This design was run with modified .lib files in place of the original ASAP7 PDK's. Gate delays, capacitances and power were changed (see the excerpt below), so these are not the results of the original ASAP7. The PDK's .lef, .gds and wire RC files are unchanged.

File: config.mk
export PLATFORM = asap7
export DESIGN_NAME = switch_input_port
export DESIGN_NICKNAME = d
export VERILOG_FILES = /design/src/rtl/cpu_io_pkg.sv /design/src/rtl/sync_debounce.sv /design/src/rtl/switch_input_port.sv
export SDC_FILE = /design/constraint.sdc
export NUM_CORES = 1
export LEC_CHECK = 0
export ABC_AREA = 0
export BUFFER_PORTS_ARGS = -buffer_cell BUFx2_ASAP7_75t_R
export CAP_MARGIN = 10
export CORE_ASPECT_RATIO = 0.6
export CORE_MARGIN = 0.5
export CORE_UTILIZATION = 41
export CORNER = TC
export DETAILED_ROUTE_END_ITERATION = 8
export PLACE_DENSITY = 0.65
export SKIP_LAST_GASP = 1
export SYNTH_ARGS = -nofsm -noshare
export SYNTH_HDL_FRONTEND = slang
export SYNTH_SLANG_ARGS = --single-unit
export TC_NLDM_LIB_FILES = /design/modified/asap7sc7p5t_AO_RVT_TT_nldm_211120.lib /design/modified/asap7sc7p5t_INVBUF_RVT_TT_nldm_220122.lib /design/modified/asap7sc7p5t_OA_RVT_TT_nldm_211120.lib /design/modified/asap7sc7p5t_SIMPLE_RVT_TT_nldm_211120.lib /design/modified/asap7sc7p5t_SEQ_RVT_TT_nldm_220123.lib
File: constraint.sdc
# times in ps, capacitances in fF
create_clock -name clk -period 647 [get_ports clk]
set_input_delay 64.7 -clock clk [delete_from_list [all_inputs] [get_ports clk]]
set_output_delay 64.7 -clock clk [all_outputs]
set_load 1 [all_outputs]
File: src/rtl/cpu_io_pkg.sv
// Shared types and default parameters for the CPU board-side I/O blocks.
package cpu_io_pkg;

  typedef enum logic {
    IDLE,
    PENDING
  } in_state_t;

  localparam int N_DATA          = 8;
  localparam int SYNC_STAGES     = 2;
  localparam int DEBOUNCE_CYCLES = 16;

endpackage

File: src/rtl/sync_debounce.sv
// Per-bit synchroniser chain followed by a whole-vector debouncer: the vector
// is accepted only after it has held steady for DEBOUNCE_CYCLES cycles.
module sync_debounce #(
  parameter int W               = cpu_io_pkg::N_DATA + 1,
  parameter int SYNC_STAGES     = cpu_io_pkg::SYNC_STAGES,
  parameter int DEBOUNCE_CYCLES = cpu_io_pkg::DEBOUNCE_CYCLES
) (
  input  logic         clk,
  input  logic         reset,
  input  logic [W-1:0] i_sw_raw,
  output logic [W-1:0] o_sw_stable
);

  localparam int                CNT_W   = $clog2(DEBOUNCE_CYCLES);
  localparam logic [CNT_W-1:0]  CNT_MAX = CNT_W'(DEBOUNCE_CYCLES - 1);

  logic [SYNC_STAGES-1:0][W-1:0] r_sync;
  logic [W-1:0]                  w_s;
  logic [W-1:0]                  r_cand;
  logic [CNT_W-1:0]              r_cnt;
  logic [W-1:0]                  r_stable;

  // NOTE: sequential state uses non-blocking assignments so every flop in the
  // chain samples the pre-edge value of its neighbour.
  always_ff @(posedge clk or posedge reset) begin
    if (reset) begin
      r_sync <= '0;
    end else begin
      r_sync <= {r_sync[SYNC_STAGES-2:0], i_sw_raw};
    end
  end

  assign w_s = r_sync[SYNC_STAGES-1];

  // Any change restarts the count; the counter then saturates and keeps
  // re-loading the same accepted value until the next change.
  always_ff @(posedge clk or posedge reset) begin
    if (reset) begin
      r_cand   <= '0;
      r_cnt    <= '0;
      r_stable <= '0;
    end else if (w_s != r_cand) begin
      r_cand <= w_s;
      r_cnt  <= '0;
    end else if (r_cnt != CNT_MAX) begin
      r_cnt <= r_cnt + 1'b1;
    end else begin
      r_stable <= r_cand;
    end
  end

  assign o_sw_stable = r_stable;

endmodule

File: src/rtl/switch_input_port.sv
// Switch receiver for the CPU input instruction: debounced switches, one
// capture per enter press, held under a valid/ack handshake.
module switch_input_port #(
  parameter int n               = cpu_io_pkg::N_DATA,
  parameter int SYNC_STAGES     = cpu_io_pkg::SYNC_STAGES,
  parameter int DEBOUNCE_CYCLES = cpu_io_pkg::DEBOUNCE_CYCLES
) (
  input  logic                clk,
  input  logic                reset,
  input  logic [n:0]          sw_raw,
  input  logic                in_ack,
  output logic signed [n-1:0] sw_data,
  output logic                in_valid,
  output logic                overrun,
  output logic [n:0]          sw_stable
);

  import cpu_io_pkg::in_state_t;
  import cpu_io_pkg::IDLE;
  import cpu_io_pkg::PENDING;

  logic [n:0]   w_stable;
  logic         r_enter_q;
  logic         w_enter_rise;
  in_state_t    r_state;
  in_state_t    w_next_state;
  logic [n-1:0] r_data;
  logic [n-1:0] w_data_next;
  logic         r_valid;
  logic         w_valid_next;
  logic         r_overrun;
  logic         w_overrun_next;

  sync_debounce #(
    .W               (n + 1),
    .SYNC_STAGES     (SYNC_STAGES),
    .DEBOUNCE_CYCLES (DEBOUNCE_CYCLES)
  ) u_sync_debounce (
    .clk         (clk),
    .reset       (reset),
    .i_sw_raw    (sw_raw),
    .o_sw_stable (w_stable)
  );

  always_ff @(posedge clk or posedge reset) begin
    if (reset) begin
      r_enter_q <= 1'b0;
    end else begin
      r_enter_q <= w_stable[n];
    end
  end

  assign w_enter_rise = w_stable[n] & ~r_enter_q;

  // NOTE: every signal driven here gets a default first so no latch is inferred.
  always_comb begin
    w_next_state   = r_state;
    w_data_next    = r_data;
    w_valid_next   = r_valid;
    w_overrun_next = r_overrun;
    unique case (r_state)
      IDLE: begin
        if (w_enter_rise) begin
          w_data_next  = w_stable[n-1:0];
          w_valid_next = 1'b1;
          w_next_state = PENDING;
        end
      end
      PENDING: begin
        if (in_ack) begin
          w_overrun_next = 1'b0;
          if (w_enter_rise) begin
            w_data_next = w_stable[n-1:0];
          end else begin
            w_valid_next = 1'b0;
            w_next_state = IDLE;
          end
        end else if (w_enter_rise) begin
          // The new press is dropped; the unconsumed value wins.
          w_overrun_next = 1'b1;
        end
      end
      default: w_next_state = IDLE;
    endcase
  end

  always_ff @(posedge clk or posedge reset) begin
    if (reset) begin
      r_state   <= IDLE;
      r_data    <= '0;
      r_valid   <= 1'b0;
      r_overrun <= 1'b0;
    end else begin
      r_state   <= w_next_state;
      r_data    <= w_data_next;
      r_valid   <= w_valid_next;
      r_overrun <= w_overrun_next;
    end
  end

  assign sw_data   = r_data;
  assign in_valid  = r_valid;
  assign overrun   = r_overrun;
  assign sw_stable = w_stable;

endmodule

File: asap7_excerpts/config.mk
# Excerpt of asap7/config.mk
# A value set with ?= is a default, which the design's own settings replace.
export DONT_USE_CELLS          = *x1p*_ASAP7* *xp*_ASAP7*
export DONT_USE_CELLS          += SDF* ICG*
export IO_PLACER_H             ?= M4
export IO_PLACER_V             ?= M5
export MIN_ROUTING_LAYER       ?= M2
export MIN_CLK_ROUTING_LAYER   ?= M4
export MAX_ROUTING_LAYER       ?= M7
File: asap7_excerpts/tech.lef
# Excerpt of asap7/lef/asap7_tech_1x_201209.lef
LAYER M2
  TYPE ROUTING ;
  DIRECTION HORIZONTAL ;
  WIDTH 0.018 ;
  PITCH 0.045 0.036 ;
END M2
LAYER M3
  TYPE ROUTING ;
  DIRECTION VERTICAL ;
  PITCH 0.036 ;
  WIDTH 0.018 ;
END M3
LAYER M4
  TYPE ROUTING ;
  DIRECTION HORIZONTAL ;
  PITCH 0.048 ;
  WIDTH 0.024 ;
END M4
LAYER M5
  TYPE ROUTING ;
  DIRECTION VERTICAL ;
  PITCH 0.048 ;
  WIDTH 0.024 ;
END M5
LAYER M6
  TYPE ROUTING ;
  DIRECTION HORIZONTAL ;
  PITCH 0.064 ;
  WIDTH 0.032 ;
END M6
LAYER M7
  TYPE ROUTING ;
  DIRECTION VERTICAL ;
  PITCH 0.064 ;
  WIDTH 0.032 ;
  TYPE ROUTING ;
  DIRECTION VERTICAL ;
END M7
# Excerpt of asap7/lef/asap7sc7p5t_28_R_1x_220121a.lef
SITE asap7sc7p5t
  CLASS CORE ;
  SIZE 0.054 BY 0.270 ;
END asap7sc7p5t
File: asap7_excerpts/setRC.tcl
# Excerpt of asap7/setRC.tcl
# kohm/um and fF/um, for estimates until the routed wires are extracted.
set_layer_rc -layer M2 -resistance 4.62311E-02 -capacitance 1.84542E-01
set_layer_rc -layer M3 -resistance 3.63251E-02 -capacitance 1.53955E-01
set_layer_rc -layer M4 -resistance 2.03083E-02 -capacitance 1.89434E-01
set_layer_rc -layer M5 -resistance 1.93005E-02 -capacitance 1.71593E-01
set_layer_rc -layer M6 -resistance 1.18619E-02 -capacitance 1.76146E-01
set_layer_rc -layer M7 -resistance 1.25311E-02 -capacitance 1.47030E-01
set_wire_rc -signal -resistance 3.23151E-02 -capacitance 1.73323E-01
set_wire_rc -clock -resistance 5.13971E-02 -capacitance 1.44549E-01
File: asap7_excerpts/modified/cells.lib
/* modified .lib: these are not the original PDK's values */
/* Excerpt of the modified library that the flow read. Cells: for some kinds of gate, the type with
   the most total area after synthesis. It also covers part of the worst setup path after synthesis.
   Some of that path's arcs have their delay table, with only the index points near the path's slews
   and loads. Further tables are examples, with their first few index points only. All files have
   the units and conditions of the first. Everything else is left out. */
/* /design/modified/asap7sc7p5t_AO_RVT_TT_nldm_211120.lib (modified) */
library (asap7sc7p5t_AO_RVT_TT_nldm_211120) {
  delay_model : table_lookup;
  capacitive_load_unit (1,ff);
  leakage_power_unit : "1pW";
  time_unit : "1ps";
  voltage_unit : "1V";
  nom_voltage : 0.7;
  lu_table_template (delay_template_7x7_x1) {
    variable_1 : input_net_transition;
    variable_2 : total_output_net_capacitance;
  }
  cell (AOI21x1_ASAP7_75t_R) {
    area : 0.11664;
    leakage_power () {
      value : 228.526;
    }
    pin (Y) {
      direction : output;
      function : "(!A1 * !B) + (!A2 * !B)";
      max_capacitance : 23.04;
      timing () {
        related_pin : "A2";
        timing_sense : negative_unate;
        timing_type : combinational;
        cell_fall (delay_template_7x7_x1) {
          index_1 ("80, 160");
          index_2 ("0.36, 0.72, 1.44");
          values ( \
            "18.3014, 20.791, 25.2607", \
            "22.996, 26.4201, 32.5296" \
          );
        }
      }
    }
    pin (A1) {
      direction : input;
      capacitance : 1.46853;
      rise_capacitance : 1.45046;
      fall_capacitance : 1.46853;
    }
    pin (A2) {
      direction : input;
      capacitance : 1.27154;
      rise_capacitance : 1.27154;
      fall_capacitance : 1.27045;
    }
    pin (B) {
      direction : input;
      capacitance : 1.49737;
      rise_capacitance : 1.49737;
      fall_capacitance : 1.49477;
    }
  }
}
/* /design/modified/asap7sc7p5t_INVBUF_RVT_TT_nldm_220122.lib (modified) */
library (asap7sc7p5t_INVBUF_RVT_TT_nldm_211120) {
  lu_table_template (delay_template_7x7_x1) {
    variable_1 : input_net_transition;
    variable_2 : total_output_net_capacitance;
  }
  power_lut_template (power_template_7x7_x1) {
    variable_1 : input_transition_time;
    variable_2 : total_output_net_capacitance;
  }
  cell (BUFx6f_ASAP7_75t_R) {
    area : 0.1458;
    leakage_power () {
      value : 425.643;
    }
    pin (Y) {
      direction : output;
      function : "A";
      max_capacitance : 184.32;
      timing () {
        related_pin : "A";
        timing_sense : positive_unate;
        timing_type : combinational;
        cell_fall (delay_template_7x7_x1) {
          index_1 ("20, 40");
          index_2 ("5.76, 11.52");
          values ( \
            "42.9664, 49.8615", \
            "54.1722, 61.3068" \
          );
        }
      }
    }
    pin (A) {
      direction : input;
      capacitance : 1.64793;
      rise_capacitance : 1.64632;
      fall_capacitance : 1.64793;
    }
  }
  cell (INVx1_ASAP7_75t_R) {
    area : 0.04374;
    leakage_power () {
      value : 55.7631;
    }
    pin (Y) {
      direction : output;
      function : "!A";
      max_capacitance : 46.08;
      timing () {
        related_pin : "A";
        timing_sense : negative_unate;
        timing_type : combinational;
        cell_rise (delay_template_7x7_x1) {
          index_1 ("5, 10");
          index_2 ("0.72, 1.44");
          values ( \
            "9.11744, 12.9905", \
            "11.4832, 15.333" \
          );
        }
      }
      internal_power () {
        related_pin : "A";
        rise_power (power_template_7x7_x1) {
          index_1 ("5, 10");
          index_2 ("0.72, 1.44, 2.88");
          values ( \
            "0.113066, 0.116024, 0.118023", \
            "0.1081, 0.110891, 0.111746" \
          );
        }
      }
    }
    pin (A) {
      direction : input;
      capacitance : 0.607529;
      rise_capacitance : 0.607529;
      fall_capacitance : 0.607254;
    }
  }
}
/* /design/modified/asap7sc7p5t_OA_RVT_TT_nldm_211120.lib (modified) */
library (asap7sc7p5t_OA_RVT_TT_nldm_211120) {
  lu_table_template (delay_template_7x7_x1) {
    variable_1 : input_net_transition;
    variable_2 : total_output_net_capacitance;
  }
  power_lut_template (power_template_7x7_x1) {
    variable_1 : input_transition_time;
    variable_2 : total_output_net_capacitance;
  }
  cell (OA21x2_ASAP7_75t_R) {
    area : 0.10206;
    leakage_power () {
      value : 355.644;
    }
    pin (Y) {
      direction : output;
      function : "(A1 * B) + (A2 * B)";
      max_capacitance : 92.16;
      timing () {
        related_pin : "A1";
        timing_sense : positive_unate;
        timing_type : combinational;
        cell_rise (delay_template_7x7_x1) {
          index_1 ("5, 10");
          index_2 ("1.44, 2.88");
          values ( \
            "22.928, 26.9368", \
            "24.5812, 28.5873" \
          );
        }
      }
      internal_power () {
        related_pin : "B";
        when : "(!A1 * A2)";
        rise_power (power_template_7x7_x1) {
          index_1 ("5, 10");
          index_2 ("1.44, 2.88");
          values ( \
            "0.123575, 0.129547", \
            "0.120941, 0.126732" \
          );
        }
      }
    }
    pin (A1) {
      direction : input;
      capacitance : 0.793198;
      rise_capacitance : 0.782417;
      fall_capacitance : 0.793198;
    }
    pin (A2) {
      direction : input;
      capacitance : 0.836394;
      rise_capacitance : 0.835011;
      fall_capacitance : 0.836394;
    }
    pin (B) {
      direction : input;
      capacitance : 0.818895;
      rise_capacitance : 0.818895;
      fall_capacitance : 0.808109;
    }
  }
}
/* /design/modified/asap7sc7p5t_SIMPLE_RVT_TT_nldm_211120.lib (modified) */
library (asap7sc7p5t_SIMPLE_RVT_TT_nldm_211120) {
  lu_table_template (delay_template_7x7_x1) {
    variable_1 : input_net_transition;
    variable_2 : total_output_net_capacitance;
  }
  cell (AND3x1_ASAP7_75t_R) {
    area : 0.08748;
    leakage_power () {
      value : 171.292;
    }
    pin (Y) {
      direction : output;
      function : "(A * B * C)";
      max_capacitance : 46.08;
      timing () {
        related_pin : "A";
        timing_sense : positive_unate;
        timing_type : combinational;
        cell_rise (delay_template_7x7_x1) {
          index_1 ("5, 10");
          index_2 ("0.72, 1.44");
          values ( \
            "33.2929, 39.0421", \
            "35.2625, 41.0836" \
          );
        }
      }
    }
    pin (A) {
      direction : input;
      capacitance : 0.566165;
      rise_capacitance : 0.565538;
      fall_capacitance : 0.566165;
    }
    pin (B) {
      direction : input;
      capacitance : 0.530894;
      rise_capacitance : 0.530894;
      fall_capacitance : 0.519457;
    }
    pin (C) {
      direction : input;
      capacitance : 0.530198;
      rise_capacitance : 0.530198;
      fall_capacitance : 0.517706;
    }
  }
  cell (NAND2x1_ASAP7_75t_R) {
    area : 0.08748;
    leakage_power () {
      value : 126.817;
    }
    pin (Y) {
      direction : output;
      function : "(!A) + (!B)";
      max_capacitance : 46.08;
      timing () {
        related_pin : "A";
        timing_sense : negative_unate;
        timing_type : combinational;
        cell_rise (delay_template_7x7_x1) {
          index_1 ("5, 10");
          index_2 ("0.72, 1.44");
          values ( \
            "11.2073, 14.4086", \
            "13.0599, 16.3663" \
          );
        }
      }
    }
    pin (A) {
      direction : input;
      capacitance : 1.31694;
      rise_capacitance : 1.31694;
      fall_capacitance : 1.26878;
    }
    pin (B) {
      direction : input;
      capacitance : 1.31714;
      rise_capacitance : 1.31516;
      fall_capacitance : 1.31714;
    }
  }
  cell (NOR2x1_ASAP7_75t_R) {
    area : 0.08748;
    leakage_power () {
      value : 118.991;
    }
    pin (Y) {
      direction : output;
      function : "(!A * !B)";
      max_capacitance : 46.08;
    }
    pin (A) {
      direction : input;
      capacitance : 1.08147;
      rise_capacitance : 1.04084;
      fall_capacitance : 1.08147;
    }
    pin (B) {
      direction : input;
      capacitance : 1.09855;
      rise_capacitance : 1.09855;
      fall_capacitance : 1.09589;
    }
  }
  cell (NOR2x2_ASAP7_75t_R) {
    area : 0.1458;
    pin (Y) {
      direction : output;
      function : "(!A * !B)";
      max_capacitance : 92.16;
      timing () {
        related_pin : "B";
        timing_sense : negative_unate;
        timing_type : combinational;
        cell_rise (delay_template_7x7_x1) {
          index_1 ("20, 40");
          index_2 ("5.76, 11.52, 23.04");
          values ( \
            "40.0894, 61.0096, 102.353", \
            "51.4262, 72.933, 114.412" \
          );
        }
      }
    }
    pin (A) {
      direction : input;
      capacitance : 2.08525;
      rise_capacitance : 2.01165;
      fall_capacitance : 2.08525;
    }
    pin (B) {
      direction : input;
      capacitance : 2.2149;
      rise_capacitance : 2.2149;
      fall_capacitance : 2.207;
    }
  }
  cell (OR4x1_ASAP7_75t_R) {
    area : 0.10206;
    leakage_power () {
      value : 133.24;
    }
    pin (Y) {
      direction : output;
      function : "(A) + (B) + (C) + (D)";
      max_capacitance : 46.08;
    }
    pin (A) {
      direction : input;
      capacitance : 0.71541;
      rise_capacitance : 0.71541;
      fall_capacitance : 0.710998;
    }
    pin (B) {
      direction : input;
      capacitance : 0.662226;
      rise_capacitance : 0.649289;
      fall_capacitance : 0.662226;
    }
    pin (C) {
      direction : input;
      capacitance : 0.657332;
      rise_capacitance : 0.644435;
      fall_capacitance : 0.657332;
    }
    pin (D) {
      direction : input;
      capacitance : 0.680678;
      rise_capacitance : 0.66575;
      fall_capacitance : 0.680678;
    }
  }
  cell (OR5x1_ASAP7_75t_R) {
    area : 0.11664;
    pin (Y) {
      direction : output;
      function : "(A) + (B) + (C) + (D) + (E)";
      max_capacitance : 46.08;
      timing () {
        related_pin : "E";
        timing_sense : positive_unate;
        timing_type : combinational;
        cell_fall (delay_template_7x7_x1) {
          index_1 ("10, 20, 40");
          index_2 ("0.72, 1.44, 2.88");
          values ( \
            "75.3788, 82.7026, 94.5058", \
            "78.432, 85.7643, 97.5577", \
            "83.6655, 91.02, 102.797" \
          );
        }
      }
    }
    pin (A) {
      direction : input;
      capacitance : 0.619993;
      rise_capacitance : 0.619993;
      fall_capacitance : 0.618356;
    }
    pin (B) {
      direction : input;
      capacitance : 0.5636;
      rise_capacitance : 0.549787;
      fall_capacitance : 0.5636;
    }
    pin (C) {
      direction : input;
      capacitance : 0.561607;
      rise_capacitance : 0.547398;
      fall_capacitance : 0.561607;
    }
    pin (D) {
      direction : input;
      capacitance : 0.562363;
      rise_capacitance : 0.548449;
      fall_capacitance : 0.562363;
    }
    pin (E) {
      direction : input;
      capacitance : 0.607133;
      rise_capacitance : 0.592211;
      fall_capacitance : 0.607133;
    }
  }
  cell (TIEHIx1_ASAP7_75t_R) {
    area : 0.04374;
    leakage_power () {
      value : 1.13988;
    }
    pin (H) {
      direction : output;
      function : "1";
    }
  }
  cell (XOR2x2_ASAP7_75t_R) {
    area : 0.16038;
    leakage_power () {
      value : 248.867;
    }
    pin (Y) {
      direction : output;
      function : "(A * !B) + (!A * B)";
      max_capacitance : 92.16;
      timing () {
        related_pin : "A";
        timing_sense : positive_unate;
        timing_type : combinational;
        when : "!B";
        cell_rise (delay_template_7x7_x1) {
          index_1 ("5, 10");
          index_2 ("1.44, 2.88, 5.76");
          values ( \
            "40.0913, 46.8907, 58.5436", \
            "42.1908, 48.9855, 60.6382" \
          );
        }
      }
    }
    pin (A) {
      direction : input;
      capacitance : 0.930045;
      rise_capacitance : 0.847538;
      fall_capacitance : 0.930045;
    }
    pin (B) {
      direction : input;
      capacitance : 0.981751;
      rise_capacitance : 0.981751;
      fall_capacitance : 0.97398;
    }
  }
}
/* /design/modified/asap7sc7p5t_SEQ_RVT_TT_nldm_220123.lib (modified) */
library (asap7sc7p5t_SEQ_RVT_TT_nldm_220123) {
  lu_table_template (delay_template_7x7) {
    variable_1 : input_net_transition;
    variable_2 : total_output_net_capacitance;
  }
  power_lut_template (passive_power_template_7x1) {
    variable_1 : input_transition_time;
  }
  cell (DFFASRHQNx1_ASAP7_75t_R) {
    area : 0.37908;
    leakage_power () {
      value : 375.122;
    }
    pin (QN) {
      direction : output;
      function : "IQN";
      max_capacitance : 46.08;
      timing () {
        related_pin : "CLK";
        timing_sense : non_unate;
        timing_type : rising_edge;
        cell_fall (delay_template_7x7) {
          index_1 ("5, 10");
          index_2 ("5.76, 11.52");
          values ( \
            "137.097, 173.842", \
            "140.037, 176.79" \
          );
        }
      }
    }
    pin (CLK) {
      direction : input;
      capacitance : 0.59714;
      rise_capacitance : 0.59714;
      fall_capacitance : 0.594814;
      internal_power () {
        when : "(!D * !RESETN * !SETN * !QN)";
        rise_power (passive_power_template_7x1) {
          index_1 ("5, 10");
          values ( \
            "0.152198, 0.150542" \
          );
        }
      }
    }
    pin (D) {
      direction : input;
      capacitance : 0.724566;
      rise_capacitance : 0.724566;
      fall_capacitance : 0.720794;
    }
    pin (RESETN) {
      direction : input;
      capacitance : 0.954329;
      rise_capacitance : 0.954329;
      fall_capacitance : 0.951148;
    }
    pin (SETN) {
      direction : input;
      capacitance : 1.39249;
      rise_capacitance : 1.38964;
      fall_capacitance : 1.39249;
    }
    ff (IQN,IQNN) {
      clear : "!SETN";
      clocked_on : "CLK";
      next_state : "!D";
      preset : "!RESETN";
    }
  }
}
The following results are with the modified .lib, not the original.
-- Word level (Yosys, flattened, before mapping)
Index checks and enable logic that the tools add are counted.
- reductions and logical operators: 5
- $add $sub $neg: 1
- mux-type cells: 13
- equality and inequality tests: 5
- bitwise operators: 5
- operators with widths (operator ; count):
    $mux 8 ; 2
    $pmux 8 s2 ; 1
    $ne 9x9->1 ; 1
    $mux 4 ; 2
    $mux 1 ; 6
    $ne 2x2->1 const B ; 3
    $add 4x1->4 const B ; 1
    $ne 4x4->1 const B ; 1
    $not 1->1 ; 4
    $pmux 1 s2 ; 2
    $reduce_and 2->1 ; 2
    $reduce_bool 2->1 ; 2
    $reduce_and 3->1 ; 1
    $and 1x1->1 ; 1
- output and inout bits: 19
- input bits: 12
- word-level logic and storage cells: 39
- register bits after elaboration: 52

-- Logic depth before layout (Yosys ltp)
- word-level depth: 5
- gate-level depth with buffers: 6
- gate-level depth less buffers: 4

-- Cells and area by module
A second synthesis with hierarchy kept.
- cells, all modules: 168
- area, all modules: 29.787 µm²
- by module, submodules not included (module ; cells an instance ; sequential area each (µm²) ; area an instance (µm²) ; times used):
    sync_debounce ; 118 ; 15.163 ; 22.118 ; 1
    switch_input_port ; 50 ; 4.549 ; 7.669 ; 1

-- Worst setup path after synthesis
Ideal clock, no wire load.
- path type: reg2reg
- start: register u_sync_debounce.r_cnt[0]
- end: register u_sync_debounce.r_stable[0], in the netlist u_sync_debounce.o_sw_stable[0]
- data arrival time: 459.4 ps
- library setup time: 17.7 ps
- cell stages (with the launch flop): 6
- data required time: 629.3 ps
- period minus slack after synthesis: 477.1 ps
- path buffers: 1
- setup slack: 169.9 ps
- cell sequence: DFFASRHQNx1 -> OR4x1 -> OR5x1 -> BUFx6f -> NOR2x2 -> AOI21x1
- word-level cells in the longest chain between the ends: 3
- RTL lines (item ; line ; text):
    from (decl) ; sync_debounce.sv:20 ; logic [CNT_W-1:0] r_cnt;
    from (signal assigned) ; sync_debounce.sv:46 ; r_cnt <= r_cnt + 1'b1;
    $ne 4x4->1 ; sync_debounce.sv:45 ; end else if (r_cnt != CNT_MAX) begin
    $not 1->1 (no source line) ; - ;
    $reduce_and 2->1 (no source line) ; - ;
    to (signal assigned) ; sync_debounce.sv:48 ; r_stable <= r_cand;
    to (decl) ; sync_debounce.sv:21 ; logic [W-1:0] r_stable;
Every way passes these cells.
A chain may end at the register's enable or synchronous reset.

-- Final worst setup path
- start: register u_sync_debounce.r_cnt[1]
- end: register u_sync_debounce.r_stable[6], in the netlist u_sync_debounce.o_sw_stable[6]
The elaborated chain is that of the path after synthesis.

-- Use of the excerpt's cells after synthesis
- instances and area (cell ; count ; area (µm²)):
    DFFASRHQNx1 ; 52 ; 19.712
    OA21x2 ; 19 ; 1.939
    INVx1 ; 41 ; 1.793
    XOR2x2 ; 9 ; 1.443
    AOI21x1 ; 9 ; 1.050
    NAND2x1 ; 10 ; 0.875
    OR4x1 ; 3 ; 0.306
    BUFx6f ; 2 ; 0.292
    AND3x1 ; 2 ; 0.175
    NOR2x1 ; 2 ; 0.175
    NOR2x2 ; 1 ; 0.146
    OR5x1 ; 1 ; 0.117
    TIEHIx1 ; 1 ; 0.044
    types not in the excerpt (8) ; 12 ; 1.327
    total ; 164 ; 29.393

-- Slew, load and delay along the worst setup path after synthesis
Ideal clock, no wire load.
- path type: reg2reg
- clock arrival at the launching flip-flop: 0.0 ps
- arcs (cell ; timing arc ; edges ; input slew (ps) ; fanout ; load capacitance (fF) ; cell delay (ps)):
    DFFASRHQNx1 ; CLK -> QN ; rise -> fall ; 0.0 ; 7 ; 6.47 ; 138.7
    OR4x1 ; A -> Y ; fall -> fall ; 103.4 ; 1 ; 0.61 ; 85.0
    OR5x1 ; E -> Y ; fall -> fall ; 24.6 ; 1 ; 1.65 ; 88.7
    BUFx6f ; A -> Y ; fall -> fall ; 37.3 ; 10 ; 9.73 ; 57.6
    NOR2x2 ; B -> Y ; fall -> rise ; 30.2 ; 9 ; 11.44 ; 66.8
    AOI21x1 ; A2 -> Y ; rise -> fall ; 106.8 ; 1 ; 0.72 ; 22.7
- data arrival time: 459.4 ps
- data required time: 629.3 ps
- setup slack: 169.9 ps

The following results are with the modified .lib, not the original.
==> flow_metrics.env <==
export IMPL_status="complete, no violations"
export IMPL_cts_inserted_buffers=5
export IMPL_area_delta_synth_final_pct=28.3
export IMPL_grt_pass1_vias=1610
export IMPL_rsz0062_at_grt="false"
export IMPL_max_cap_viol_count=0
export IMPL_cts_tree="done"
export IMPL_cts_sinks=52
export IMPL_ys_top_cells_by_area="DFFASRHQNx1 (67%), OA21x2 (6.6%), INVx1 (6.1%), XOR2x2 (4.9%), AOI21x1 (3.6%)"
export IMPL_worstSetupStartpointType="flip-flop"
export IMPL_stdcell_count=326
export IMPL_htree_levels=2
export IMPL_syn_avg_cell_area_um2=0.179
export IMPL_initial_utilization_pct=41.8
export IMPL_synth_common_cells="DFFASRHQNx1 (52), INVx1 (41), OA21x2 (19)"
export IMPL_num_antenna_cells=0
export IMPL_wl_m3_um=183
export IMPL_cp_arrival_ps=665
export IMPL_max_freq_mhz=1810
export IMPL_maxUsedRoutingLayer="M5"
export IMPL_syn_cell_area_um2=29.4
export IMPL_clock_skew_ps=8.32
export IMPL_clock_latency_ps=119
export IMPL_nNetsFinal=289
export IMPL_drtAntennaViolNets=0
export IMPL_yosys_warnings=1
export IMPL_hold_class="in -> reg"
export IMPL_ios=31
export IMPL_hold_buffers=21
export IMPL_globalRouteOverflowTotal=0
export IMPL_setup_viol=0
export IMPL_cts_root_buf="BUFx4"
export IMPL_drive_above_1_share_pct=35.3
export IMPL_dpl_cell_area_um2=35.0
export IMPL_globalplace_congestion=0.497
export IMPL_synth_main_ff_cell="DFFASRHQNx1"
export IMPL_drt_m2_wl_um=169
export IMPL_required_ps=761
export IMPL_cts_clk_slew_worst_paths_ps=58
export IMPL_min_period_ps=551
export IMPL_die_area_um2=90.2
export IMPL_first_pass_iters=2
export IMPL_async_reset_ff_share_pct=100
export IMPL_tightest_slew_ps=218
export IMPL_hpwl_um=271
export IMPL_drt_iter0_drc=56
export IMPL_cts_resized=0
export IMPL_wl_per_cell_um=1.21
export IMPL_die_x_um=11.9
export IMPL_ys_ff_latch=52
export IMPL_numPlacedInstances=291
export IMPL_rows=24
export IMPL_critPathKind="reg -> reg"
export IMPL_via_per_inst=5.13
export IMPL_yosysSeqAreaShare_pct=67.1
export IMPL_yosysUniqueCellTypes=21
export IMPL_vias=1671
export IMPL_multi_input_area_um2=7.41
export IMPL_setup_tns_final_ps=0
export IMPL_drc=0
export IMPL_max_clock_path_buffers=2
export IMPL_grt_pass1_wl_um=676
export IMPL_syn_inst=164
export IMPL_routed_wirelength_um=393
export IMPL_grt_max_degree=53
export IMPL_cts_setup_buffers=0
export IMPL_yosysMostFrequentCell="DFFASRHQNx1"
export IMPL_crit_path_max_fanout=10
export IMPL_power_density_nw_per_um2=2650
export IMPL_grtUsageTotal_pct=6.01
export IMPL_core_area_um2=70.3
export IMPL_finalPower_mw=0.100
export IMPL_yosysTopAreaCell="DFFASRHQNx1"
export IMPL_cp_end_kind="flip-flop"
export IMPL_final_fill_count=365
export IMPL_final_area_um2=37.7
export IMPL_yosys_area_top_type_share_pct=67.1
export IMPL_dpl_worst_slack_ps=107
export IMPL_register_area_um2=19.7
export IMPL_die_y_um=7.56
export IMPL_worst_slack_ps=96.0
export IMPL_post_route_period_util_pct=85.2
export IMPL_leakage_nw=33.4
export IMPL_slew_headroom_pct=32.0
export IMPL_portBuffers=30
export IMPL_vdd_drop_max_uv=1120
export IMPL_hold_violations=0
export IMPL_wl_m4_um=33
export IMPL_slew_viol_final=0
## worst max-delay path, cell delays in order, from the launching register on
cell and delay (ps):
DFFASRHQNx1 162, OR4x1 82, OR5x1 146, NOR2x2 125, AOI21x1 28
## per-layer routing
metal,vias up,track usage (%)
M7,-,0
M6,0,0
M5,0,1.36
M4,10,2.52
M3,67,11.2
M2,921,14.6
M1,673,-
## final cells by class
cell class | count | share of cell area [%]
clock buffers | 5 | 1.35
clock inverters | 3 | 0.541
inverters | 41 | 4.80
multi-input cells | 66 | 19.6
flip-flops and latches | 52 | 52.3
well taps | 48 | 3.71
tie cells | 52 | 6.03
repair buffers | 59 | 11.6
## logic make-up after synthesis
group / synth area share (%)
AO/OA/AOI/OAI: 13.1
XOR/XNOR: 4.91
buffers and inverters: 7.59
flip-flops: 67.1
other: 0.149
AND/OR/NAND/NOR: 7.14
## state kept, by name, summed over array words and instances (netlist names)
signal / flops
r_enter_q: 1
r_state: 1
u_sync_debounce.r_sync: 9
overrun: 1
u_sync_debounce.w_s: 9
in_valid: 1
u_sync_debounce.r_cnt: 4
u_sync_debounce.o_sw_stable: 9
sw_data: 8
u_sync_debounce.r_cand: 9
## report_power, final
part | total [mW] | leakage [nW] | internal (mW) | switching [mW]
Combinational | 0.0130 | 21.6 | 0.00476 | 0.00825
Sequential | 0.0393 | 10.9 | 0.0373 | 0.00197
Clock | 0.0477 | 0.844 | 0.0127 | 0.0350
## cell usage in the layout, fill, tap and decap left out, types with 2 or more instances in the layout
cell type,instances
OR4x1,3
OA21x2,19
OAI21x1,3
BUFx4,5
NAND2x1,10
DFFASRHQNx1,52
INVx1,41
BUFx2,57
OR3x1,2
NOR2x1,2
AOI21x1,9
XOR2x2,9
TIEHIx1,52
AND3x1,2
## path summary, 6_finish.rpt
path / startpoint / to / slack [ps] / cells past startpoint
max: u_sync_debounce.r_cnt[1] / u_sync_debounce.o_sw_stable[6] / 96 / 4
min: sw_raw[0] / u_sync_debounce.r_sync[0] / 5 / 3
max reg2reg: u_sync_debounce.r_cnt[1] / u_sync_debounce.o_sw_stable[6] / 96 / 4
min reg2reg: u_sync_debounce.r_sync[3] / u_sync_debounce.w_s[3] / 73 / 1
max in group asynchronous: reset / overrun / 554 / 4
min in group asynchronous: reset / u_sync_debounce.r_sync[7] / 8 / 4
## stage by stage
step	utilization [%]	hold slack, ps
after CTS	53.0	0.805
final	53.6	4.53
after floorplan	-	47.1
after global placement	49.8	77.6
after detailed placement	49.8	77.9
after global routing	53.6	1.29
(Power assumes the default switching activity.)
